## src/rtl/lsu_pkg.sv

```systemverilog
// Package for the load/store memory-access stage.
// Contents:
//   - Access size encodings: SZ_WORD, SZ_HALF, SZ_BYTE. Encoding 3 is illegal and behaves as a word.
//   - Byte-enable constants.
//   - The FSM state enum.
//   - An alignment helper, used when MISALIGN_TRAP_EN is defined.
package lsu_pkg;

  localparam logic [1:0] SZ_WORD = 2'd0;
  localparam logic [1:0] SZ_HALF = 2'd1;
  localparam logic [1:0] SZ_BYTE = 2'd2;

  localparam logic [3:0] BE_WORD     = 4'b1111;
  localparam logic [3:0] BE_HALF_LO  = 4'b0011;
  localparam logic [3:0] BE_HALF_MID = 4'b0110;
  localparam logic [3:0] BE_HALF_HI  = 4'b1100;
  localparam logic [3:0] BE_BYTE0    = 4'b0001;

  typedef enum logic [1:0] {
    IDLE = 2'd0,
    REQ  = 2'd1,
    WAIT = 2'd2,
    MIS  = 2'd3
  } lsu_state_e;

  // Halves may sit at any even offset.
  // Words (including illegal size 3) must sit at offset 0.
  // Bytes are always aligned.
  function automatic logic is_misaligned(input logic [1:0] size, input logic [1:0] off);
    case (size)
      SZ_HALF: return off[0];
      SZ_BYTE: return 1'b0;
      default: return off != 2'b00;
    endcase
  endfunction

endpackage

```

## src/rtl/lsu_store_align.sv

```systemverilog
// Store lane alignment (purely combinational).
// Ports:
//   size       in  2   access size (lsu_pkg SZ_* encoding; 3 treated as word)
//   off        in  2   byte offset addr[1:0]
//   wdata      in  32  store data, LSB-justified
//   be         out 4   byte enables
//   lane_data  out 32  store data moved onto the enabled byte lanes
// Placement rules:
//   - A half at offset 3 uses the upper half lanes. This matches the
//     downstream sign-extension unit's lane selection.
//   - A byte store replicates the byte onto all four lanes.
//   - A word ignores the offset.
module lsu_store_align
  import lsu_pkg::*;
(
  input  logic [1:0]  size,
  input  logic [1:0]  off,
  input  logic [31:0] wdata,
  output logic [3:0]  be,
  output logic [31:0] lane_data
);

  always_comb begin
    be        = BE_WORD;
    lane_data = wdata;
    case (size)
      SZ_HALF: begin
        case (off)
          2'd0: begin
            be        = BE_HALF_LO;
            lane_data = {16'h0000, wdata[15:0]};
          end
          2'd1: begin
            be        = BE_HALF_MID;
            lane_data = {8'h00, wdata[15:0], 8'h00};
          end
          default: begin
            be        = BE_HALF_HI;
            lane_data = {wdata[15:0], 16'h0000};
          end
        endcase
      end
      SZ_BYTE: begin
        be        = BE_BYTE0 << off;
        lane_data = {4{wdata[7:0]}};
      end
      default: ;
    endcase
  end

endmodule

```

## src/rtl/lsu_mem_ctrl.sv

```systemverilog
// Load/store memory-access stage between EX and WB.
//
// Behaviour:
//   - Takes one load/store from EX.
//   - Runs the dmem req/gnt/rvalid handshake.
//   - Returns the raw read word plus its address, size and unsigned flag
//     to the downstream sign-extension unit.
//
// Optional feature, macro MISALIGN_TRAP_EN:
//   - Misaligned halves and words issue no request.
//   - Instead they pulse the extra 'misalign' output.
//
// Parameter:
//   TIMEOUT_CYCLES  number of WAIT cycles before a load reports bus_err (2..255)
//
// Ports:
//   clk, rst_n      clock and asynchronous active-low reset
//   ex_*            operation from EX (valid/ready)
//   dmem_*          data-memory request/response
//   wb_*            captured load result; only wb_valid pulses
//   st_done         1-cycle pulse: store granted
//   bus_err         1-cycle pulse: load timed out
//   misalign        1-cycle pulse: misaligned access (only with MISALIGN_TRAP_EN)
//
// Handshakes:
//   - EX transfer happens on a cycle where ex_valid && ex_ready.
//   - ex_ready is high only in IDLE with reset released.
//   - dmem_req and all dmem_* fields stay stable from the first REQ cycle
//     until the cycle where dmem_gnt is sampled high.
//   - dmem_rvalid counts only together with gnt in REQ, or in WAIT.
//     At any other time it is ignored.
module lsu_mem_ctrl
  import lsu_pkg::*;
#(
  parameter int unsigned TIMEOUT_CYCLES = 16
) (
  input  logic        clk,
  input  logic        rst_n,
  input  logic        ex_valid,
  output logic        ex_ready,
  input  logic        ex_we,
  input  logic [1:0]  ex_size,
  input  logic        ex_unsigned,
  input  logic [31:0] ex_addr,
  input  logic [31:0] ex_wdata,
  output logic        dmem_req,
  input  logic        dmem_gnt,
  output logic        dmem_we,
  output logic [31:0] dmem_addr,
  output logic [3:0]  dmem_be,
  output logic [31:0] dmem_wdata,
  input  logic        dmem_rvalid,
  input  logic [31:0] dmem_rdata,
  output logic        wb_valid,
  output logic [31:0] wb_din,
  output logic [31:0] wb_addr,
  output logic [1:0]  wb_signext_sel,
  output logic        wb_func3,
  output logic        st_done,
  output logic        bus_err
`ifdef MISALIGN_TRAP_EN
  ,
  output logic        misalign
`endif
);

  localparam logic [7:0] TO_LAST = 8'(TIMEOUT_CYCLES - 1);

  lsu_state_e  state_q, state_d;
  logic [7:0]  to_cnt_q;

  // Operation latched at acceptance; it drives dmem_* while REQ is held.
  logic        op_we_q;
  logic [1:0]  op_size_q;
  logic        op_unsigned_q;
  logic [31:0] op_addr_q;
  logic [3:0]  op_be_q;
  logic [31:0] op_wdata_q;

  logic [3:0]  st_be;
  logic [31:0] st_data;

  // Single-cycle decisions produced by the next-state logic.
  logic        latch_op;
  logic        capture;
  logic        st_grant;
  logic        timeout;

  lsu_store_align u_align (
    .size      (ex_size),
    .off       (ex_addr[1:0]),
    .wdata     (ex_wdata),
    .be        (st_be),
    .lane_data (st_data)
  );

  always_comb begin
    state_d  = state_q;
    latch_op = 1'b0;
    capture  = 1'b0;
    st_grant = 1'b0;
    timeout  = 1'b0;
    case (state_q)
      IDLE: begin
        if (ex_valid) begin
          latch_op = 1'b1;
          state_d  = REQ;
`ifdef MISALIGN_TRAP_EN
          if (is_misaligned(ex_size, ex_addr[1:0])) state_d = MIS;
`endif
        end
      end
      REQ: begin
        if (dmem_gnt) begin
          if (op_we_q) begin
            st_grant = 1'b1;
            state_d  = IDLE;
          end else if (dmem_rvalid) begin
            // Zero-wait memory: data comes back in the grant cycle.
            capture = 1'b1;
            state_d = IDLE;
          end else begin
            state_d = WAIT;
          end
        end
      end
      WAIT: begin
        // rvalid is checked first so data on the last allowed cycle still wins.
        if (dmem_rvalid) begin
          capture = 1'b1;
          state_d = IDLE;
        end else if (to_cnt_q == TO_LAST) begin
          timeout = 1'b1;
          state_d = IDLE;
        end
      end
      MIS: state_d = IDLE;
      default: state_d = IDLE;
    endcase
  end

  always_ff @(posedge clk or negedge rst_n) begin
    if (!rst_n) begin
      state_q  <= IDLE;
      to_cnt_q <= 8'd0;
    end else begin
      state_q  <= state_d;
      to_cnt_q <= (state_q == WAIT) ? to_cnt_q + 8'd1 : 8'd0;
    end
  end

  always_ff @(posedge clk or negedge rst_n) begin
    if (!rst_n) begin
      op_we_q       <= 1'b0;
      op_size_q     <= 2'd0;
      op_unsigned_q <= 1'b0;
      op_addr_q     <= 32'd0;
      op_be_q       <= 4'd0;
      op_wdata_q    <= 32'd0;
    end else if (latch_op) begin
      op_we_q       <= ex_we;
      op_size_q     <= ex_size;
      op_unsigned_q <= ex_unsigned;
      op_addr_q     <= ex_addr;
      op_be_q       <= ex_we ? st_be : BE_WORD;
      op_wdata_q    <= ex_we ? st_data : 32'd0;
    end
  end

  always_ff @(posedge clk or negedge rst_n) begin
    if (!rst_n) begin
      wb_valid       <= 1'b0;
      st_done        <= 1'b0;
      bus_err        <= 1'b0;
      wb_din         <= 32'd0;
      wb_addr        <= 32'd0;
      wb_signext_sel <= 2'd0;
      wb_func3       <= 1'b0;
    end else begin
      wb_valid <= capture;
      st_done  <= st_grant;
      bus_err  <= timeout;
      if (capture) begin
        wb_din         <= dmem_rdata;
        wb_addr        <= op_addr_q;
        wb_signext_sel <= op_size_q;
        wb_func3       <= op_unsigned_q;
      end
    end
  end

  // Request is a decode of state: the async reset removes it immediately.
  assign dmem_req   = (state_q == REQ);
  assign dmem_we    = op_we_q;
  assign dmem_addr  = {op_addr_q[31:2], 2'b00};
  assign dmem_be    = op_be_q;
  assign dmem_wdata = op_wdata_q;
  assign ex_ready   = rst_n && (state_q == IDLE);

`ifdef MISALIGN_TRAP_EN
  assign misalign = (state_q == MIS);
`endif

endmodule

```

## config.mk

```make
export PLATFORM = asap7
export DESIGN_NAME = lsu_mem_ctrl
export DESIGN_NICKNAME = d
export VERILOG_FILES = /design/src/rtl/lsu_pkg.sv /design/src/rtl/lsu_store_align.sv /design/src/rtl/lsu_mem_ctrl.sv
export SDC_FILE = /design/constraint.sdc
export NUM_CORES = 1
export LEC_CHECK = 0
export BUFFER_PORTS_ARGS = -buffer_cell BUFx2_ASAP7_75t_R
export CAP_MARGIN = 30
export CORE_MARGIN = 1.2
export CORE_UTILIZATION = 45
export CORNER = TC
export DETAILED_ROUTE_END_ITERATION = 7
export GPL_TIMING_DRIVEN = 0
export PLACE_DENSITY = 0.71
export SLEW_MARGIN = 25
export SYNTH_ARGS = -nofsm -noshare
export SYNTH_HDL_FRONTEND = slang
export SYNTH_SLANG_ARGS = --single-unit
```

## constraint.sdc

```tcl
# times in ps, capacitances in fF
create_clock -name clk -period 708 [get_ports clk]
set_input_delay 70.8 -clock clk [delete_from_list [all_inputs] [get_ports clk]]
set_output_delay 70.8 -clock clk [all_outputs]
set_load 2 [all_outputs]
```

After elaboration in Yosys (flattened, before gate mapping)
Cells that the tools add are included.
Widths: inputs -> output; s select.
{"block": "totals", "output_inout_bits": 141, "input_bits": 105, "word_cells": 57, "ff_bits": 152}
{"block": "op_classes", "n_reduce_logical": 4, "n_eq_ne": 10, "n_shift": 1, "mux": 26, "addsub": 1}
{"operator": "$pmux 32 s2", "n": 2}
{"operator": "$mux 32", "n": 1}
{"operator": "$pmux 4 s2", "n": 2}
{"operator": "$mux 2", "n": 6}
{"operator": "$mux 1", "n": 11}
{"operator": "$add 8x1->8 const B", "n": 1}
{"operator": "$eq 8x4->1 const B", "n": 1}
{"operator": "$mux 8", "n": 1}
{"operator": "$pmux 2 s4", "n": 1}
{"operator": "$eq 2x1->1 const B", "n": 3}
{"operator": "$eq 2x2->1 const B", "n": 3}
{"operator": "$logic_not 2->1", "n": 2}
{"operator": "$mux 4", "n": 1}
{"operator": "$shl 1x2->4 const A", "n": 1}
{"operator": "$ne 3x3->1 const B", "n": 1}
{"operator": "$reduce_and 3->1", "n": 1}
{"operator": "$ne 2x1->1 const B", "n": 1}
{"operator": "$ne 2x2->1 const B", "n": 1}
{"operator": "$pmux 1 s2", "n": 1}
{"operator": "$logic_and 1x1->1", "n": 1}

Logic depth before layout (Yosys ltp)
Gate-level depths: netlist of the first run.
{"block": "depth", "ltp_word": 4, "mapped_depth": 6, "depth_no_buf": 4}

By module
A second synthesis of the first run with hierarchy kept.
{"block": "unflattened", "cells_unflattened": 788, "area_unflattened_um2": 113.155}
{"mod": "lsu_mem_ctrl", "instances": 1, "area_per_inst_um2": 102.075, "cells_each": 686, "seq_area_each_um2": 57.620}
{"mod": "lsu_store_align", "instances": 1, "area_per_inst_um2": 11.081, "cells_each": 102, "seq_area_each_um2": 0.000}

Worst setup path before layout of the first run
OpenSTA, ideal clock, no wires.
{"block": "synth_path", "path_kind": "register to register", "startpoint": "reg state_q[0]", "endpoint": "reg wb_addr[12]", "n_path_buf": 2, "required_time_ps": 684.5, "setup_time_ps": 23.5, "path_stages_with_launch": 7, "period_less_slack_ps": 247.8, "slack_ps": 460.2, "arrival_ps": 224.2, "cell_sequence": "DFFASRHQNx1 -> INVx2 -> AND4x2 -> OAI21x1 -> BUFx3 -> BUFx6f -> AOI21x1"}
{"block": "synth_between", "elab_chain_cells": 2, "word_cells_on_any_way": 3, "cone_classes": "eq/ne: 2; mux: 1"}
{"element": "from (decl)", "line": "lsu_mem_ctrl.sv:69", "text": "lsu_state_e state_q, state_d;"}
{"element": "from (signal assigned)", "line": "lsu_mem_ctrl.sv:147", "text": "state_q <= state_d;"}
{"element": "$eq 2x2->1 / $eq 2x1->1 (equally long branches)", "line": "lsu_mem_ctrl.sv:103", "text": "case (state_q)"}
{"element": "$pmux 1 s2 *", "line": "lsu_mem_ctrl.sv:103"}
{"element": "to (signal assigned)", "line": "lsu_mem_ctrl.sv:185", "text": "wb_addr <= op_addr_q;"}
{"element": "to (decl)", "line": "lsu_mem_ctrl.sv:56", "text": "output logic [31:0] wb_addr,"}
Every way passes the cells marked *; elsewhere a longest branch is shown, timed or not.
A chain may end at the register's enable or synchronous reset.

Worst setup path after layout of the first run
{"block": "layout_path", "startpoint": "in rst_n", "endpoint": "out ex_ready"}
{"block": "layout_between", "elab_chain_cells": 1}
{"element": "from (decl)", "line": "lsu_mem_ctrl.sv:38", "text": "input logic rst_n,"}
{"element": "$logic_and 1x1->1", "line": "lsu_mem_ctrl.sv:198", "text": "assign ex_ready = rst_n && (state_q == IDLE);"}
{"element": "to (decl)", "line": "lsu_mem_ctrl.sv:40", "text": "output logic ex_ready,"}
Every way passes these cells.

==> results of run 1 <==
-- registers in the layout, indices dropped and copies added, names as in the netlist, 4 cells and up --
name and cells:
dmem_be 4, dmem_wdata 32, op_addr_q 32, to_cnt_q 8
wb_addr 32, wb_din 32
-- cell families (layout without fill, tap and decap cells) --
kind of cell | count (synthesis) | count (layout) | synth area share
other cells | 2 | 154 | 0.000768
compound gates | 280 | 280 | 0.267
buf+inv | 263 | 537 | 0.129
flops | 152 | 152 | 0.506
xor+xnor | 3 | 3 | 0.00422
simple gates | 117 | 117 | 0.0931
-- per-stage QoR --
step           utilization  worst slack, ps
4_1_cts              0.595              394
2_1_floorplan            -              460
5_1_grt              0.595              376
3_3_place_gp         0.571              173
3_5_place_dp         0.575              414
6_report             0.595              384
-- synth_stat cells --
cell type and number:
INVx1 165, DFFASRHQNx1 152, AO21x1 107, OA211x2 89, BUFx2 78, AOI21x1 35, AND2x2 34, AND3x1 34
AO221x1 22, NAND2x1 20, AO32x1 16, BUFx3 14, AND4x1 9, NOR2x1 7, OR3x1 6, AOI22x1 3
BUFx6f 3, INVx2 3, OA21x2 3, OAI21x1 3, XOR2x2 3, OR2x2 2, OR4x1 2, AND2x4 1
AND3x4 1, AND4x2 1, AO221x2 1, OA31x2 1, TIEHIx1 1, TIELOx1 1
-- area by class of cell --
class                           instances  area (um^2)
Buffer                                 95         7.35
Clock buffer                           17         3.37
Clock inverter                         14         1.65
Fill cell                            1373          100
Inverter                              168         7.39
Multi-Input combinational cell        400         41.5
Sequential cell                       152         57.6
Tap cell                              116         3.38
Tie cell                              154         6.74
Timing Repair Buffer                  243         18.5
-- how the worst max path moves through the flow --
stage          slack (ps)           to       start
3_3_place_gp          173     ex_ready       rst_n
6_report              384     ex_ready       rst_n
3_5_place_dp          414     ex_ready       rst_n
4_1_cts               394     ex_ready       rst_n
5_1_grt               376     ex_ready       rst_n
2_1_floorplan         460  wb_addr[12]  state_q[0]
-- cells in the final DEF (no fill, tap or decap), drive strengths merged --
cell,synthesis,layout
AO221,23,23
OA21,3,3
OAI21,3,3
OR3,6,6
OR2,2,2
OR4,2,2
AO32,16,16
AOI22,3,3
OA31,1,1
NOR2,7,7
INV,168,181
CKINVDC,0,1
TIELO,1,2
TIEHI,1,152
AND2,35,35
NAND2,20,20
DFFASRHQN,152,152
AO21,107,107
AOI21,35,35
XOR2,3,3
AND4,10,10
BUF,95,355
OA211,89,89
AND3,35,35
-- metal layers --
metal | up-vias | routed length [um] | GRT usage
M7 | - | 0 | 0
M2 | 4980 | 1060 | 0.246
M3 | 764 | 1380 | 0.202
M5 | 0 | 149 | 0.0377
M1 | 3386 | - | -
M6 | 0 | 0 | 0
M4 | 138 | 389 | 0.0413
-- power by group through the flow --
stage | registers [W] | clock network (W) | logic (W)
after global routing | 0.000437 | 0.000233 | 0.000496
after CTS | 0.000432 | 0.000225 | 0.000473
after floorplan | 0.000429 | 0 | 0.000307
after detailed placement | 0.000437 | 0 | 0.000471
after global placement | 0.000437 | 0 | 0.000466
final | 0.000431 | 0.000223 | 0.000469
==> metrics.csv, run 1 <==
metric;value;unit
status;finished clean;
post_dp_cell_area;142;um^2
hp-class;in -> async;
dp.cells;1327;
synth_area_per_cell;0.139;um^2
p_sw;0.000411;W
p_int;0.000711;W
r2r-start;state_q[0];
critPathTopFamily;buffers and inverters;
yosysWarnings;1;
drive_gt1_frac;0.409;
gp_congestion;0.543;
syn_to_final_growth;29.5;%
diodes;0;
drtIter0Drc;365;
clock_skew;5.81;ps
coreArea;248;um^2
path_buf_inv;4;
drc;0;
maxCapViolCount;0;
synth_top_area_cell;DFFASRHQNx1;
max_stage_delay;46;ps
p_leak;105;nW
dr.pass1.iters;4;
reg2reg_slack;418;ps
post-route-period-util;0.458;
worstSetupPathType;in -> out;
die_width;18.3;um
postCtsSetupBuffers;0;
hpwl;2340;um
grt_setup_unrepaired;false;
via_per_inst;6.82;
r2r-end;wb_addr[24];
relSlewSlack;0.626;
grt_remaining_overflow;0;
postSynthCellCount;817;
ios;246;
crit_chain;BUFx2, BUFx6f, BUFx24, AND3x1, BUFx2;
tightest_slew;120;ps
die_h;18.3;um
num_rows;58;
p_per_area;7610;nW/um^2
final_net_count;1336;
htree_levels;4;
cts_root_buf;BUFx4;
synthTopCellsByArea;DFFASRHQNx1 51%, OA211x2 9.1%, AO21x1 8.2%, INVx1 6.3%, BUFx2 5.0%;
design_area;147;um^2
grt_start_max_net_pins;62;
r2r_cells;6;
combPwrFrac;0.418;
crit_top_cell;BUFx2;
hold_ws;3.38;ps
grt_pass1_vias;8351;
path_depth;5;
seq_power_share;0.384;
vias;9268;
clock-sinks;152;
p_total;0.00112;W
ant_nets;0;
synth_area;114;um^2
ctsHoldBuffers;1;
arrival;254;ps
clkPwrFrac;0.198;
numPortBuffers;240;
cts_buffers;17;
synth_seq_cells;152;
fmax;3.08;GHz
final_cell_count_no_fill;1359;
cts_tree;built;
slew_viol_final;0;
grt_usage;0.107;
hold_violations;0;
clkTransAtPathRegs;17;ps
p_sw_frac;0.366;
irDropWorstVdd;3230;uV
wl_per_cell;2.19;um
period_needed;324;ps
clk_latency;86;ps
start_util;0.460;
grt_pass1_wl;4610;um
clockBufferDepth;2;
cts_resized;0;
crit_slowest_cell;BUFx24;
synth_top_area_frac;0.506;
dieArea;335;um^2
ys_seq_area_frac;0.506;
critPathRequiredTime;637;ps
start_kind;input port;
fin_tns_setup;0;ps
finalSetupViolations;0;
yosys.cell_types.count;30;
postRouteWirelength;2980;um
critPathCaptureType;output port;
crit_fanout;47;
(Power assumes the default switching activity.)
==> inputs of run 2 (changes only) <==
==> constraint.sdc (replaced) <==
# times in ps, capacitances in fF
create_clock -name clk -period 320 [get_ports clk]
set_input_delay 32 -clock clk [delete_from_list [all_inputs] [get_ports clk]]
set_output_delay 32 -clock clk [all_outputs]
set_load 2 [all_outputs]
==> metrics.csv, run 2 (synthesis results as in run 1) <==
metric;value;unit;change
dieArea;335;um^2;unchanged
design_area;157;um^2;+6.3%
clkTransAtPathRegs;18;ps;about the same
layout_commonest_cell;BUFx2;;
wl_m2;1100;um;+3.8%
maxCapViolCount;0;;unchanged
p_per_area;16100;nW/um^2;+110%
post_dp_cell_area;142;um^2;unchanged
mostFrequentLayoutCells;446 x BUFx2, 165 x INVx1, 152 x DFFASRHQNx1, 152 x TIEHIx1, 107 x AO21x1;;
post-route-period-util;0.907;;
dp.cells;1327;;unchanged
holdPathStages;3;;
grt_start_max_net_pins;62;;unchanged
drc;0;;unchanged
r2r_cells;6;;unchanged
ctsHoldBuffers;117;;+116
grt_usage;0.111;;+0.00430
num_rows;58;;unchanged
arrival;353;ps;+100 ps
syn_to_final_growth;37.7;%;
start_util;0.460;;unchanged
die_width;18.3;um;unchanged
diodes;0;;unchanged
grt_setup_unrepaired;false;;
post-route-util;0.633;;+0.0377
ios;246;;unchanged
coreArea;248;um^2;unchanged
clockBufferDepth;2;;unchanged
p_total;0.00252;W;+120%
numPortBuffers;240;;unchanged
vias;9939;;+7.2%
m3WireLength;1490;um;+8.1%
clk_latency;85;ps;about the same
fmax;3.45;GHz;
gp_congestion;0.543;;unchanged
critPathCaptureType;flop;;
tightest_slew;198;ps;+78.5 ps
grt_pass1_vias;8972;;+7.4%
irDropWorstVdd;6720;uV;+110%
die_h;18.3;um;unchanged
hold_path_end;dmem_wdata[26];;
r2r-end;wb_addr[24];;
critPathRequiredTime;383;ps;-254 ps
grt_pass1_wl;4840;um;+4.9%
cts_resized;0;;unchanged
grt_remaining_overflow;0;;unchanged
dr.pass1.iters;4;;unchanged
status;finished clean;;
finalSetupViolations;0;;unchanged
final_net_count;1464;;+9.6%
crit_fanout;10;;-79%
hold_start;ex_wdata[10];;
clock_skew;5.26;ps;-0.550 ps
hold_violations;0;;unchanged
final_cell_count_no_fill;1487;;+9.4%
slew_viol_final;0;;unchanged
cts_buffers;17;;unchanged
r2r-start;state_q[0];;
worstSetupPathType;reg -> reg;;
n_fill_cell;1312;;-4.4%
via_per_inst;6.68;;-2.0%
wl_per_cell;2.09;um;-4.3%
hp-class;in -> reg;;
hold_ws;2.77;ps;-0.614 ps
wl_m4;394;um;+1.3%
postCtsSetupBuffers;0;;unchanged
ant_nets;0;;unchanged
p_leak;114;nW;+8.3%
htree_levels;4;;unchanged
hpwl;2340;um;unchanged
postRouteWirelength;3120;um;+4.7%
period_needed;290;ps;
relSlewSlack;0.381;;-0.245
drtIter0Drc;265;;-27%
reg2reg_slack;30;ps;-388 ps
cts_tree;built;;
drive_gt1_frac;0.464;;+0.0552
cts_root_buf;BUFx4;;
start_kind;flop;;
clock-sinks;152;;unchanged
[run 2: cell count changes in the layout (fill, tap and decap cells not counted)]
cell and delta:
BUFx2 +128
[run 2: layout make-up]
cell class	count	area, um^2	area share
Multi-Input combinational cell	400	41.5	0.264
Clock inverter	14	1.65	0.0105
Buffer	95	7.35	0.0469
Tie cell	154	6.74	0.0430
Tap cell	116	3.38	0.0216
Timing Repair Buffer	371	27.8	0.178
Clock buffer	17	3.37	0.0215
Inverter	168	7.39	0.0471
Sequential cell	152	57.6	0.367
[run 2: power breakdown]
group          switching, W  internal [W]  leakage [nW]  total, W
Clock              0.000250      0.000244          6.84  0.000494
Combinational      0.000558      0.000514          81.3   0.00107
Sequential         0.000116      0.000838          25.9  0.000954
Total              0.000924       0.00160           114   0.00252
[run 2: worst max path at each step]
stage | cells after the start | startpoint | to
floorplan | 6 | state_q[0] | wb_addr[12]
global placement | 3 | rst_n | ex_ready
detailed placement | 6 | state_q[0] | wb_addr[24]
CTS | 6 | state_q[0] | wb_addr[24]
global route | 6 | state_q[0] | wb_addr[28]
finish | 6 | state_q[0] | wb_addr[24]
[run 2: per-layer routing]
metal,global-route usage,vias to the layer above
M2,0.260,5346
M7,0,-
M4,0.0352,140
M6,0,0
M1,-,3642
M3,0.216,809
M5,0.0351,2
[run 2: metrics by stage]
stage | worst slack [ps] | TNS [ps]
3_3_place_gp | -137 | -137
2_1_floorplan | 72.2 | 0
3_5_place_dp | 33.0 | 0
5_1_grt | 23.5 | 0
4_1_cts | 33.1 | 0
6_report | 29.9 | 0
[run 2: critical path: stages, from the launching register on]
cell         delay [ps]
DFFASRHQNx1          82
INVx2                23
AND4x2               52
OAI21x1              25
BUFx3                35
BUFx6f               27
AOI21x1              16
